**src/rtl/rfg_pkg.sv**
```systemverilog
// Shared address map, data width and decode helpers for the rfg register bank.
package rfg_pkg;

   localparam int unsigned BYTE_W = 8;

   localparam logic [7:0] FIFO_DATA_ADDR_DEFAULT      = 8'hF0;
   localparam logic [7:0] FIFO_LEVEL_ADDR_DEFAULT     = 8'hF1;
   localparam logic [7:0] FIFO_UNDERFLOW_ADDR_DEFAULT = 8'hF2;

   function automatic logic is_reg_addr(input logic [7:0] addr, input int unsigned num_regs);
      return ({24'h000000, addr} < num_regs);
   endfunction

   // Level is reported through a byte-wide register, so deep FIFOs clip at 255.
   function automatic logic [7:0] sat_level(input logic [8:0] level);
      return (level > 9'd255) ? 8'hFF : level[7:0];
   endfunction

endpackage

```
**src/rtl/rfg_register_bank_fifo.sv**
```systemverilog
// Synchronous byte FIFO with push, pop, flush and an occupancy count.
// Head data is combinational so the caller can register it on the pop edge.
module rfg_register_bank_fifo
   import rfg_pkg::*;
#(
   parameter int unsigned DEPTH = 32,
   localparam int unsigned PW   = $clog2(DEPTH),
   localparam int unsigned LW   = $clog2(DEPTH) + 1
) (
   input  logic              aclk,
   input  logic              aresetn,
   input  logic              push,
   input  logic [BYTE_W-1:0] push_data,
   input  logic              pop,
   input  logic              flush,
   output logic [BYTE_W-1:0] head_data,
   output logic [LW-1:0]     level,
   output logic              full,
   output logic              empty
);

   logic [BYTE_W-1:0] mem_q [DEPTH];
   logic [PW-1:0]     wr_ptr_q;
   logic [PW-1:0]     wr_ptr_d;
   logic [PW-1:0]     rd_ptr_q;
   logic [PW-1:0]     rd_ptr_d;
   logic [LW-1:0]     level_q;
   logic [LW-1:0]     level_d;
   logic              do_push;
   logic              do_pop;

   assign full      = (level_q == LW'(DEPTH));
   assign empty     = (level_q == {LW{1'b0}});
   assign head_data = mem_q[rd_ptr_q];
   assign level     = level_q;

   // Pointer and level next-state; a flush overrides any push or pop that cycle.
   always_comb begin
      do_push  = push && !full && !flush;
      do_pop   = pop && !empty && !flush;
      wr_ptr_d = wr_ptr_q;
      rd_ptr_d = rd_ptr_q;
      level_d  = level_q;
      if (flush) begin
         rd_ptr_d = wr_ptr_q;
         level_d  = {LW{1'b0}};
      end else begin
         if (do_push) begin
            wr_ptr_d = wr_ptr_q + PW'(1'b1);
         end else begin
            wr_ptr_d = wr_ptr_q;
         end
         if (do_pop) begin
            rd_ptr_d = rd_ptr_q + PW'(1'b1);
         end else begin
            rd_ptr_d = rd_ptr_q;
         end
         case ({do_push, do_pop})
            2'b10:   level_d = level_q + LW'(1'b1);
            2'b01:   level_d = level_q - LW'(1'b1);
            default: level_d = level_q;
         endcase
      end
   end

   // Storage array, left unreset so it can map onto distributed RAM.
   always_ff @(posedge aclk) begin
      if (do_push) begin
         mem_q[wr_ptr_q] <= push_data;
      end
   end

   // Pointer and level registers.
   always_ff @(posedge aclk) begin
      if (!aresetn) begin
         wr_ptr_q <= {PW{1'b0}};
         rd_ptr_q <= {PW{1'b0}};
         level_q  <= {LW{1'b0}};
      end else begin
         wr_ptr_q <= wr_ptr_d;
         rd_ptr_q <= rd_ptr_d;
         level_q  <= level_d;
      end
   end

endmodule

```
**src/rtl/rfg_register_bank.sv**
```systemverilog
// Register-file target for the AXIS register protocol engine: byte config
// registers plus a readout FIFO drained through fixed data/level/underflow addresses.
module rfg_register_bank
   import rfg_pkg::*;
#(
   parameter int unsigned NUM_REGS            = 16,
   parameter logic [7:0]  REG_RESET_VALUE     = 8'h00,
   parameter int unsigned FIFO_DEPTH          = 32,
   parameter logic [7:0]  FIFO_DATA_ADDR      = FIFO_DATA_ADDR_DEFAULT,
   parameter logic [7:0]  FIFO_LEVEL_ADDR     = FIFO_LEVEL_ADDR_DEFAULT,
   parameter logic [7:0]  FIFO_UNDERFLOW_ADDR = FIFO_UNDERFLOW_ADDR_DEFAULT
) (
   input  logic                  aclk,
   input  logic                  aresetn,
   input  logic [7:0]            rfg_address,
   input  logic [7:0]            rfg_write_value,
   input  logic                  rfg_write,
   input  logic                  rfg_write_last,
   input  logic                  rfg_read,
   output logic                  rfg_read_valid,
   output logic [7:0]            rfg_read_value,
   input  logic [7:0]            s_axis_tdata,
   input  logic                  s_axis_tvalid,
   output logic                  s_axis_tready,
   output logic [NUM_REGS*8-1:0] regs_out,
   output logic [NUM_REGS-1:0]   reg_write_strobe,
   output logic                  cfg_update
);

   localparam int unsigned LW = $clog2(FIFO_DEPTH) + 1;

   logic [7:0]          regs_q [NUM_REGS];
   logic [7:0]          regs_d [NUM_REGS];
   logic [NUM_REGS-1:0] reg_write_strobe_q;
   logic [NUM_REGS-1:0] reg_write_strobe_d;
   logic                cfg_update_q;
   logic                cfg_update_d;
   logic                read_valid_q;
   logic                read_valid_d;
   logic [7:0]          read_value_q;
   logic [7:0]          read_value_d;
   logic [7:0]          underflow_q;
   logic [7:0]          underflow_d;
   logic                rst_done_q;
   logic                rst_done_d;

   logic                addr_is_reg;
   logic                wr_reg;
   logic [7:0]          reg_read_value;
   logic [7:0]          read_mux;
   logic                fifo_push;
   logic                fifo_pop;
   logic                fifo_flush;
   logic [7:0]          fifo_head;
   logic [LW-1:0]       fifo_level;
   logic                fifo_full;
   logic                fifo_empty;

   rfg_register_bank_fifo #(
      .DEPTH (FIFO_DEPTH)
   ) u_fifo (
      .aclk      (aclk),
      .aresetn   (aresetn),
      .push      (fifo_push),
      .push_data (s_axis_tdata),
      .pop       (fifo_pop),
      .flush     (fifo_flush),
      .head_data (fifo_head),
      .level     (fifo_level),
      .full      (fifo_full),
      .empty     (fifo_empty)
   );

   // tready is held low until the first clock after reset releases.
   assign s_axis_tready    = rst_done_q && !fifo_full;
   assign rfg_read_valid   = read_valid_q;
   assign rfg_read_value   = read_value_q;
   assign reg_write_strobe = reg_write_strobe_q;
   assign cfg_update       = cfg_update_q;

   for (genvar g = 0; g < NUM_REGS; g++) begin : g_regs_out
      assign regs_out[8*g +: 8] = regs_q[g];
   end

   // Address decode, register next-state and FIFO control strobes.
   always_comb begin
      addr_is_reg    = is_reg_addr(rfg_address, NUM_REGS);
      wr_reg         = rfg_write && addr_is_reg;
      fifo_flush     = rfg_write && (rfg_address == FIFO_DATA_ADDR);
      fifo_pop       = rfg_read && (rfg_address == FIFO_DATA_ADDR);
      fifo_push      = s_axis_tvalid && s_axis_tready;
      cfg_update_d   = rfg_write && rfg_write_last;
      rst_done_d     = 1'b1;
      reg_read_value = 8'h00;
      for (int i = 0; i < NUM_REGS; i++) begin
         regs_d[i]             = (wr_reg && (rfg_address == 8'(i))) ? rfg_write_value : regs_q[i];
         reg_write_strobe_d[i] = wr_reg && (rfg_address == 8'(i));
         reg_read_value        = reg_read_value | ((rfg_address == 8'(i)) ? regs_q[i] : 8'h00);
      end
   end

   // Underflow counter: cleared by a write, saturating increment on an empty pop.
   always_comb begin
      underflow_d = underflow_q;
      if (rfg_write && (rfg_address == FIFO_UNDERFLOW_ADDR)) begin
         underflow_d = 8'h00;
      end else if (fifo_pop && fifo_empty && (underflow_q != 8'hFF)) begin
         underflow_d = underflow_q + 8'h01;
      end else begin
         underflow_d = underflow_q;
      end
   end

   // Read mux; its result is captured one cycle after the read strobe.
   always_comb begin
      read_mux = 8'h00;
      if (addr_is_reg) begin
         read_mux = reg_read_value;
      end else begin
         case (rfg_address)
            FIFO_DATA_ADDR:      read_mux = fifo_empty ? 8'h00 : fifo_head;
            FIFO_LEVEL_ADDR:     read_mux = sat_level(9'(fifo_level));
            FIFO_UNDERFLOW_ADDR: read_mux = underflow_q;
            default:             read_mux = 8'h00;
         endcase
      end
      read_valid_d = rfg_read;
      if (rfg_read) begin
         read_value_d = read_mux;
      end else begin
         read_value_d = 8'h00;
      end
   end

   // Config register array.
   always_ff @(posedge aclk) begin
      if (!aresetn) begin
         for (int i = 0; i < NUM_REGS; i++) begin
            regs_q[i] <= REG_RESET_VALUE;
         end
      end else begin
         for (int i = 0; i < NUM_REGS; i++) begin
            regs_q[i] <= regs_d[i];
         end
      end
   end

   // Output pulses, read response, underflow count and reset-done flag.
   always_ff @(posedge aclk) begin
      if (!aresetn) begin
         reg_write_strobe_q <= {NUM_REGS{1'b0}};
         cfg_update_q       <= 1'b0;
         read_valid_q       <= 1'b0;
         read_value_q       <= 8'h00;
         underflow_q        <= 8'h00;
         rst_done_q         <= 1'b0;
      end else begin
         reg_write_strobe_q <= reg_write_strobe_d;
         cfg_update_q       <= cfg_update_d;
         read_valid_q       <= read_valid_d;
         read_value_q       <= read_value_d;
         underflow_q        <= underflow_d;
         rst_done_q         <= rst_done_d;
      end
   end

endmodule
```
**config.mk**
```make
export PLATFORM = ihp-sg13g2
export DESIGN_NAME = rfg_register_bank
export DESIGN_NICKNAME = d
export VERILOG_FILES = /design/src/rtl/rfg_pkg.sv /design/src/rtl/rfg_register_bank_fifo.sv /design/src/rtl/rfg_register_bank.sv
export SDC_FILE = /design/constraint.sdc
export NUM_CORES = 1
export LEC_CHECK = 0
export ABC_AREA = 1
export BUFFER_PORTS_ARGS = -buffer_cell sg13g2_buf_2
export CORE_ASPECT_RATIO = 1.25
export CORE_MARGIN = 24
export CORE_UTILIZATION = 51
export CTS_CLUSTER_DIAMETER = 60
export DETAILED_ROUTE_END_ITERATION = 8
export HOLD_SLACK_MARGIN = 0.02
export PLACE_DENSITY = 0.75
export SYNTH_ARGS = -nofsm -noshare
export SYNTH_HDL_FRONTEND = slang
export SYNTH_SLANG_ARGS = --single-unit
export TNS_END_PERCENT = 10
```
**constraint.sdc**
```tcl
create_clock -name aclk -period 1.9 [get_ports aclk]
set_input_delay 0.095 -clock aclk [delete_from_list [all_inputs] [get_ports aclk]]
set_output_delay 0.095 -clock aclk [all_outputs]
set_load 0.01 [all_outputs]
```
# == Word level (Yosys, flattened, before mapping) ==
# Memories as Yosys holds them, arrays and structs flattened. A register that Yosys moved wholly into a read port is not among the register bits.
# Cells that the tools add are included.
# word_totals
mem_bits_rw,384
wordCells,172
mem_count,2
in_bits,30
regBits,51
# op_classes
mux,60
eq_ne,22
bitwise_logic,33
addsub,5
n_lt_le_gt_ge,1
reduce_logical,40
# memory_table
memory,depth,width,rd,rd_ports_with_merged_regs,write_ports,line_no,text
u_fifo.mem_q,32,8,1,1,1,rfg_register_bank_fifo.sv:22,logic [BYTE_W-1:0] mem_q [DEPTH];
regs_q,16,8,16,0,16,rfg_register_bank.sv:32,logic [7:0] regs_q [NUM_REGS];
# ops
op,count
two-way mux 8 bit,50
OR 8 bit,15
"== test 8 x 4 -> 1 bit, second input constant",8
"== test 8 x 3 -> 1 bit, second input constant",4
logical AND 1 bit,29
"== test 8 bit, second input constant",3
one-hot mux 8 bit (3 select lines),1
two-way mux 5 bit,4
"== test 8 x 2 -> 1 bit, second input constant",2
OR 1 bit,16
one-hot mux 6 bit (2 select lines),1
"adder 5 x 1 -> 5 bit, second input constant",2
"adder 8 x 1 -> 8 bit, second input constant",1
"== test 8 x 1 -> 1 bit, second input constant",1
logical NOT 8 bit,1
"< comparator 8 x 5 -> 1 bit, second input constant",1
"inequality test 8 bit, second input constant",1
"adder 6 x 1 -> 6 bit, second input constant",1
"== test 6 bit, second input constant",1
logical NOT 6 bit,1
"subtractor 6 x 1 -> 6 bit, second input constant",1
two-way mux 1 bit,4
AND reduction 2 bit,2
nonzero test 2 bit,2
other kinds (5),9

# == Depth between registers and ports, before layout ==
# depth
depth_word,18
mapped_depth,18
ltp_nobuf,15

# == Hierarchy ==
# Synthesis repeated with hierarchy kept, for this count alone.
# unflattened
cells_unflattened,2560
hier_area_um2,39587.6
# modules_own_cells
mod,area_each_um2,instances,cells_each
rfg_register_bank_fifo,24450.1,1,1528
rfg_register_bank,15137.5,1,1032

# == Worst setup path after synthesis ==
# No wires, ideal clock.
# synth_timing
path_kind,flip-flop to flip-flop
start,register u_fifo.level_q[2] (netlist: u_fifo.level[2])
end,register u_fifo.level_q[4] (netlist: u_fifo.level[4])
period_less_slack_ps,1371
slack_ps,529
arrival_time_ps,1247
required_ps,1776
stages_incl_launch_ff,15
cell_sequence,dfrbpq_1 > buf_2 > nor2_1 > nand3_1 > nor2b_2 > buf_8 > nand3_1 > buf_4 > nand2_2 > a21oi_2 > a21oi_1 > nand2b_2 > nand2b_2 > xnor2_1 > a21oi_1
# synth_via
elab_chain_cells,8
elab_cells_between_ends,16
cone_classes,add/sub: 2; eq/ne: 3; mux: 1; reduce/logical: 10
# synth_rtl
item,line_no,text
start: declaration,rfg_register_bank_fifo.sv:27,logic [LW-1:0] level_q;
start signal: assignment,rfg_register_bank_fifo.sv:78,level_q <= {LW{1'b0}};
start signal: assignment,rfg_register_bank_fifo.sv:82,level_q <= level_d;
== test 6 bit,rfg_register_bank_fifo.sv:32,assign full = (level_q == LW'(DEPTH));
logical NOT 1 bit,"rfg_register_bank_fifo.sv:39, rfg_register_bank.sv:75",
logical AND 1 bit,rfg_register_bank.sv:75,assign s_axis_tready = rst_done_q && !fifo_full;
logical AND 1 bit,rfg_register_bank.sv:91,fifo_push = s_axis_tvalid && s_axis_tready;
logical AND 1 bit (2 in a row),rfg_register_bank_fifo.sv:39,do_push = push && !full && !flush;
== test 2 x 1 -> 1 bit or == test 2 bit (tied branches),rfg_register_bank_fifo.sv:58,"case ({do_push, do_pop})"
one-hot mux 6 bit (2 select lines) or nonzero test 2 bit (tied branches),--,
# Parallel ways exist; a longest one is shown, timed or not.
# A chain may end at the register's enable or synchronous reset.

# == Worst setup path after layout ==
# layout_timing
start,register u_fifo.level_q[3] (netlist: u_fifo.level[3])
end,memory u_fifo.mem_q[22][1]
# layout_via
elab_chain_cells,8
# layout_rtl
item,line_no,text
== test 6 bit (*),rfg_register_bank_fifo.sv:32,
logical NOT 1 bit (*),"rfg_register_bank_fifo.sv:39, rfg_register_bank.sv:75",
logical AND 1 bit,rfg_register_bank.sv:75,
logical AND 1 bit,rfg_register_bank.sv:91,
logical AND 1 bit (*) (2 in a row),rfg_register_bank_fifo.sv:39,
two-way mux 1 bit (*),rfg_register_bank_fifo.sv:68,if (do_push) begin
two-way mux 1 bit (implied by the code) (*),rfg_register_bank_fifo.sv:69,mem_q[wr_ptr_q] <= push_data;
end: declaration,rfg_register_bank_fifo.sv:22,
# Mark *: on every way between the ends. The rest lies on a longest branch, timed or not.

==> impl_metrics.json <==
{
  "status": "finished with violations",
  "violations": "max-fanout violations",
  "yosysWarnings": 1,
  "maxSlewHeadroom_pct": 78.11,
  "netlist_area_sq_um": 39010,
  "place.gp.congestion": 0.5878,
  "fmax_ghz": 0.5711,
  "yosysSeqAreaShare_pct": 55.26,
  "ys_ff_latch": 440,
  "drv_fanout": 1,
  "p_per_area_nw_per_um2": 474.3,
  "finalCritPeriodShare_pct": 92.15,
  "core_area_sq_um": 75690,
  "placed_cell_area_sq_um": 44070,
  "fin_util_pct": 63.63,
  "synth_ff_type": "dfrbpq_1",
  "fin_nets": 3331,
  "num_rows": 81,
  "routed_wl_um": 92430,
  "power_frac_seq_pct": 56.2,
  "die_area_sq_um": 105500,
  "cts_tree": "built",
  "cts.clk_slew.worst_paths_ns": 0.02,
  "dp.cells": 3203,
  "switchingPower_mw": 3.515,
  "rsz0062_at_grt": "true",
  "internal-power_mw": 19.33,
  "yosysUniqueCellTypes": 34,
  "crit_arrival_ns": 1.93,
  "grt_pass1_vias": 19260,
  "setup_viol": 0,
  "start_util_pct": 51.54,
  "critPathKind": "reg -> reg",
  "finalClockSkew_ns": 0.007048,
  "post-route-drc-count": 0,
  "grt_usage_pct": 11.22,
  "cp_slowest_cell": "nand3_1",
  "clock_path_buffers": 3,
  "syn_inst": 2506,
  "antenna_found_initial": 0,
  "fill_cells": 3869,
  "grt_first_pass_wirelength_um": 138500,
  "ys_top_cells_by_area": "dfrbpq_1, o21ai_1, nand2_1, a21oi_1, inv_1",
  "comb_power_share_pct": 3.1,
  "avgSynthCellArea_sq_um": 15.57,
  "worstMarginPinSlew_ns": 0.5489,
  "die_x_um": 295.4,
  "cpPeakStageDelay_ns": 0.25,
  "post-route-worst-setup-slack_ns": 0.1491,
  "cp.required_ns": 2.08,
  "path_common_cell": "nand3_1",
  "die_h_um": 357.2,
  "areaGrowthSynthToFinish_pct": 23.46,
  "cts_made_buffers": 74,
  "grt_max_degree": 17,
  "synth_top_area_share_pct": 55.26,
  "layout.cells.non_filler": 3313,
  "power_mw": 22.84,
  "grt-ovfl-total": 0,
  "n_antenna_cell": 0,
  "drtIter0Drc": 1578,
  "pwr-share-clk_pct": 40.7,
  "drtAntennaViolNets": 0,
  "postLayoutCellArea_sq_um": 48160,
  "holdWs_ns": 0.06782,
  "pre_cts_slack_ns": -0.02876,
  "cts-root-buf": "buf_16",
  "switching_share_pct": 15.39,
  "hold_viol": 0,
  "max_cap_violations": 0,
  "portBuffers": 184,
  "routed-wl-metal3_um": 39910,
  "drv_slew": 0,
  "io_pins": 185,
  "startpoint_type": "flip-flop",
  "setup_tns_ns": 0,
  "critical_path.max_fanout": 8,
  "dr_wl_metal4_um": 7656,
  "synthTopCellsByCount": "o21ai_1, dfrbpq_1, nand2_1",
  "crit_path_cell_trace": "nor2_1 > nand3_1 > nand3_1 > nor2_2 > inv_2 > nor2_2 > buf_4 > nand3_1 > buf_1 > o21ai_1",
  "period_minus_slack_ns": 1.751,
  "insertion_delay_ns": 0.32,
  "cts_sinks": 440,
  "dpl.hpwl_um": 72550,
  "htree_levels": 4,
  "p_leak_nw": 2000,
  "tap-cell-count": 0,
  "vias_per_cell": 6.039,
  "ir_drop_mv": 17.45,
  "vias": 20010,
  "wl_metal2_um": 44700,
  "yosys.area.top_type": "dfrbpq_1",
  "route.detailed.wl_per_inst_um": 27.90,
  "synth_most_common_cell": "o21ai_1",
  "firstDrtPassIters": 5,
  "drive_gt1_share_pct": 10.56,
  "min-delay-path-class": "in -> reg",
  "critPathCaptureType": "flip-flop"
}
-- layout make-up --
class / count / area (sq um) / area share [%]
Multi-Input combinational cell: 1556 / 13690 / 28.42
Inverter: 261 / 1444 / 2.999
Timing Repair Buffer: 528 / 4492 / 9.329
Clock inverter: 3 / 18.14 / 0.03768
Sequential cell: 440 / 21560 / 44.76
Clock buffer: 85 / 3769 / 7.825
Tie cell: 440 / 3193 / 6.631
-- sequential cells by signal (all words and copies together), names as in the netlist, 5 cells and up, named ones only --
register and cells:
regs_q 128, u_fifo.level 6, u_fifo.mem_q 256, u_fifo.rd_ptr_q 5, reg_write_strobe 16, underflow_q 8
u_fifo.wr_ptr_q 5, rfg_read_value 8
-- repair_timing --
action | CTS | global route
hold endpoints to repair | 7 | 0
hold buffers | 8 | 0
setup buffers | 3 | 11
resized for setup | 1 | 12
pin swaps | 0 | 1
setup endpoints to repair | 5 | 117
-- critical path: cells and delay by family (launching register included) --
kind,cells,cell delay (ns)
compound gates,1,0.10
buf+inv,3,0.47
flops,1,0.23
simple gates,6,0.80
-- layout by cell type, fill, tap and decap left out, drive strengths merged --
cell type and n:
nand4 8, a221oi 15, and4 2, mux2 3
nand3 146, inv 264, tiehi 440, dfrbpq 440
nor2b 11, a21o 9, buf 605, and3 3
nand2 382, xnor2 8, dlygate4sd3 8, nor3 21
nor4 4, a22oi 48, nand3b 3, and2 5
o21ai 492, nor2 83, nand2b 51, a21oi 262
-- worst paths after layout --
kind                            start                   to  slack [ns]  cells after the start
setup reg to reg      u_fifo.level[3]  u_fifo.mem_q[22][1]        0.15                     10
setup / recovery      u_fifo.level[3]  u_fifo.mem_q[22][1]        0.15                     10
hold / removal     rfg_write_value[0]        regs_q[1][16]        0.07                      3
hold reg to reg   u_fifo.mem_q[30][4]  u_fifo.mem_q[30][4]        0.28                      2
-- layer usage --
layer / part of all wire, % / track usage [%] / vias up
Metal5: 0.18 / 0 / -
Metal3: 43 / 17.17 / 997
Metal1: - / - / 9804
Metal2: 48 / 27.83 / 9180
Metal4: 8.3 / 1.116 / 27
-- power groups by stage --
stage | clock network [mW] | registers, mW | logic (mW)
floorplan | 0 | 12.9 | 0.470
global placement | 0 | 12.9 | 0.645
detailed placement | 0 | 12.9 | 0.659
CTS | 9.33 | 12.8 | 0.674
global route | 9.66 | 12.8 | 0.786
finish | 9.30 | 12.8 | 0.701
-- kinds of logic (layout without fill, tap and decap cells) --
family,count (synthesis),count (layout),share of synthesized area (%)
flops,440,440,55.26
mux,3,3,0.1395
buf+inv,509,877,9.647
simple gates,719,719,14.89
xor+xnor,8,8,0.2977
compound gates,826,826,19.75
other cells,1,440,0.01861
Note: power is estimated with default switching activity, not from simulation.
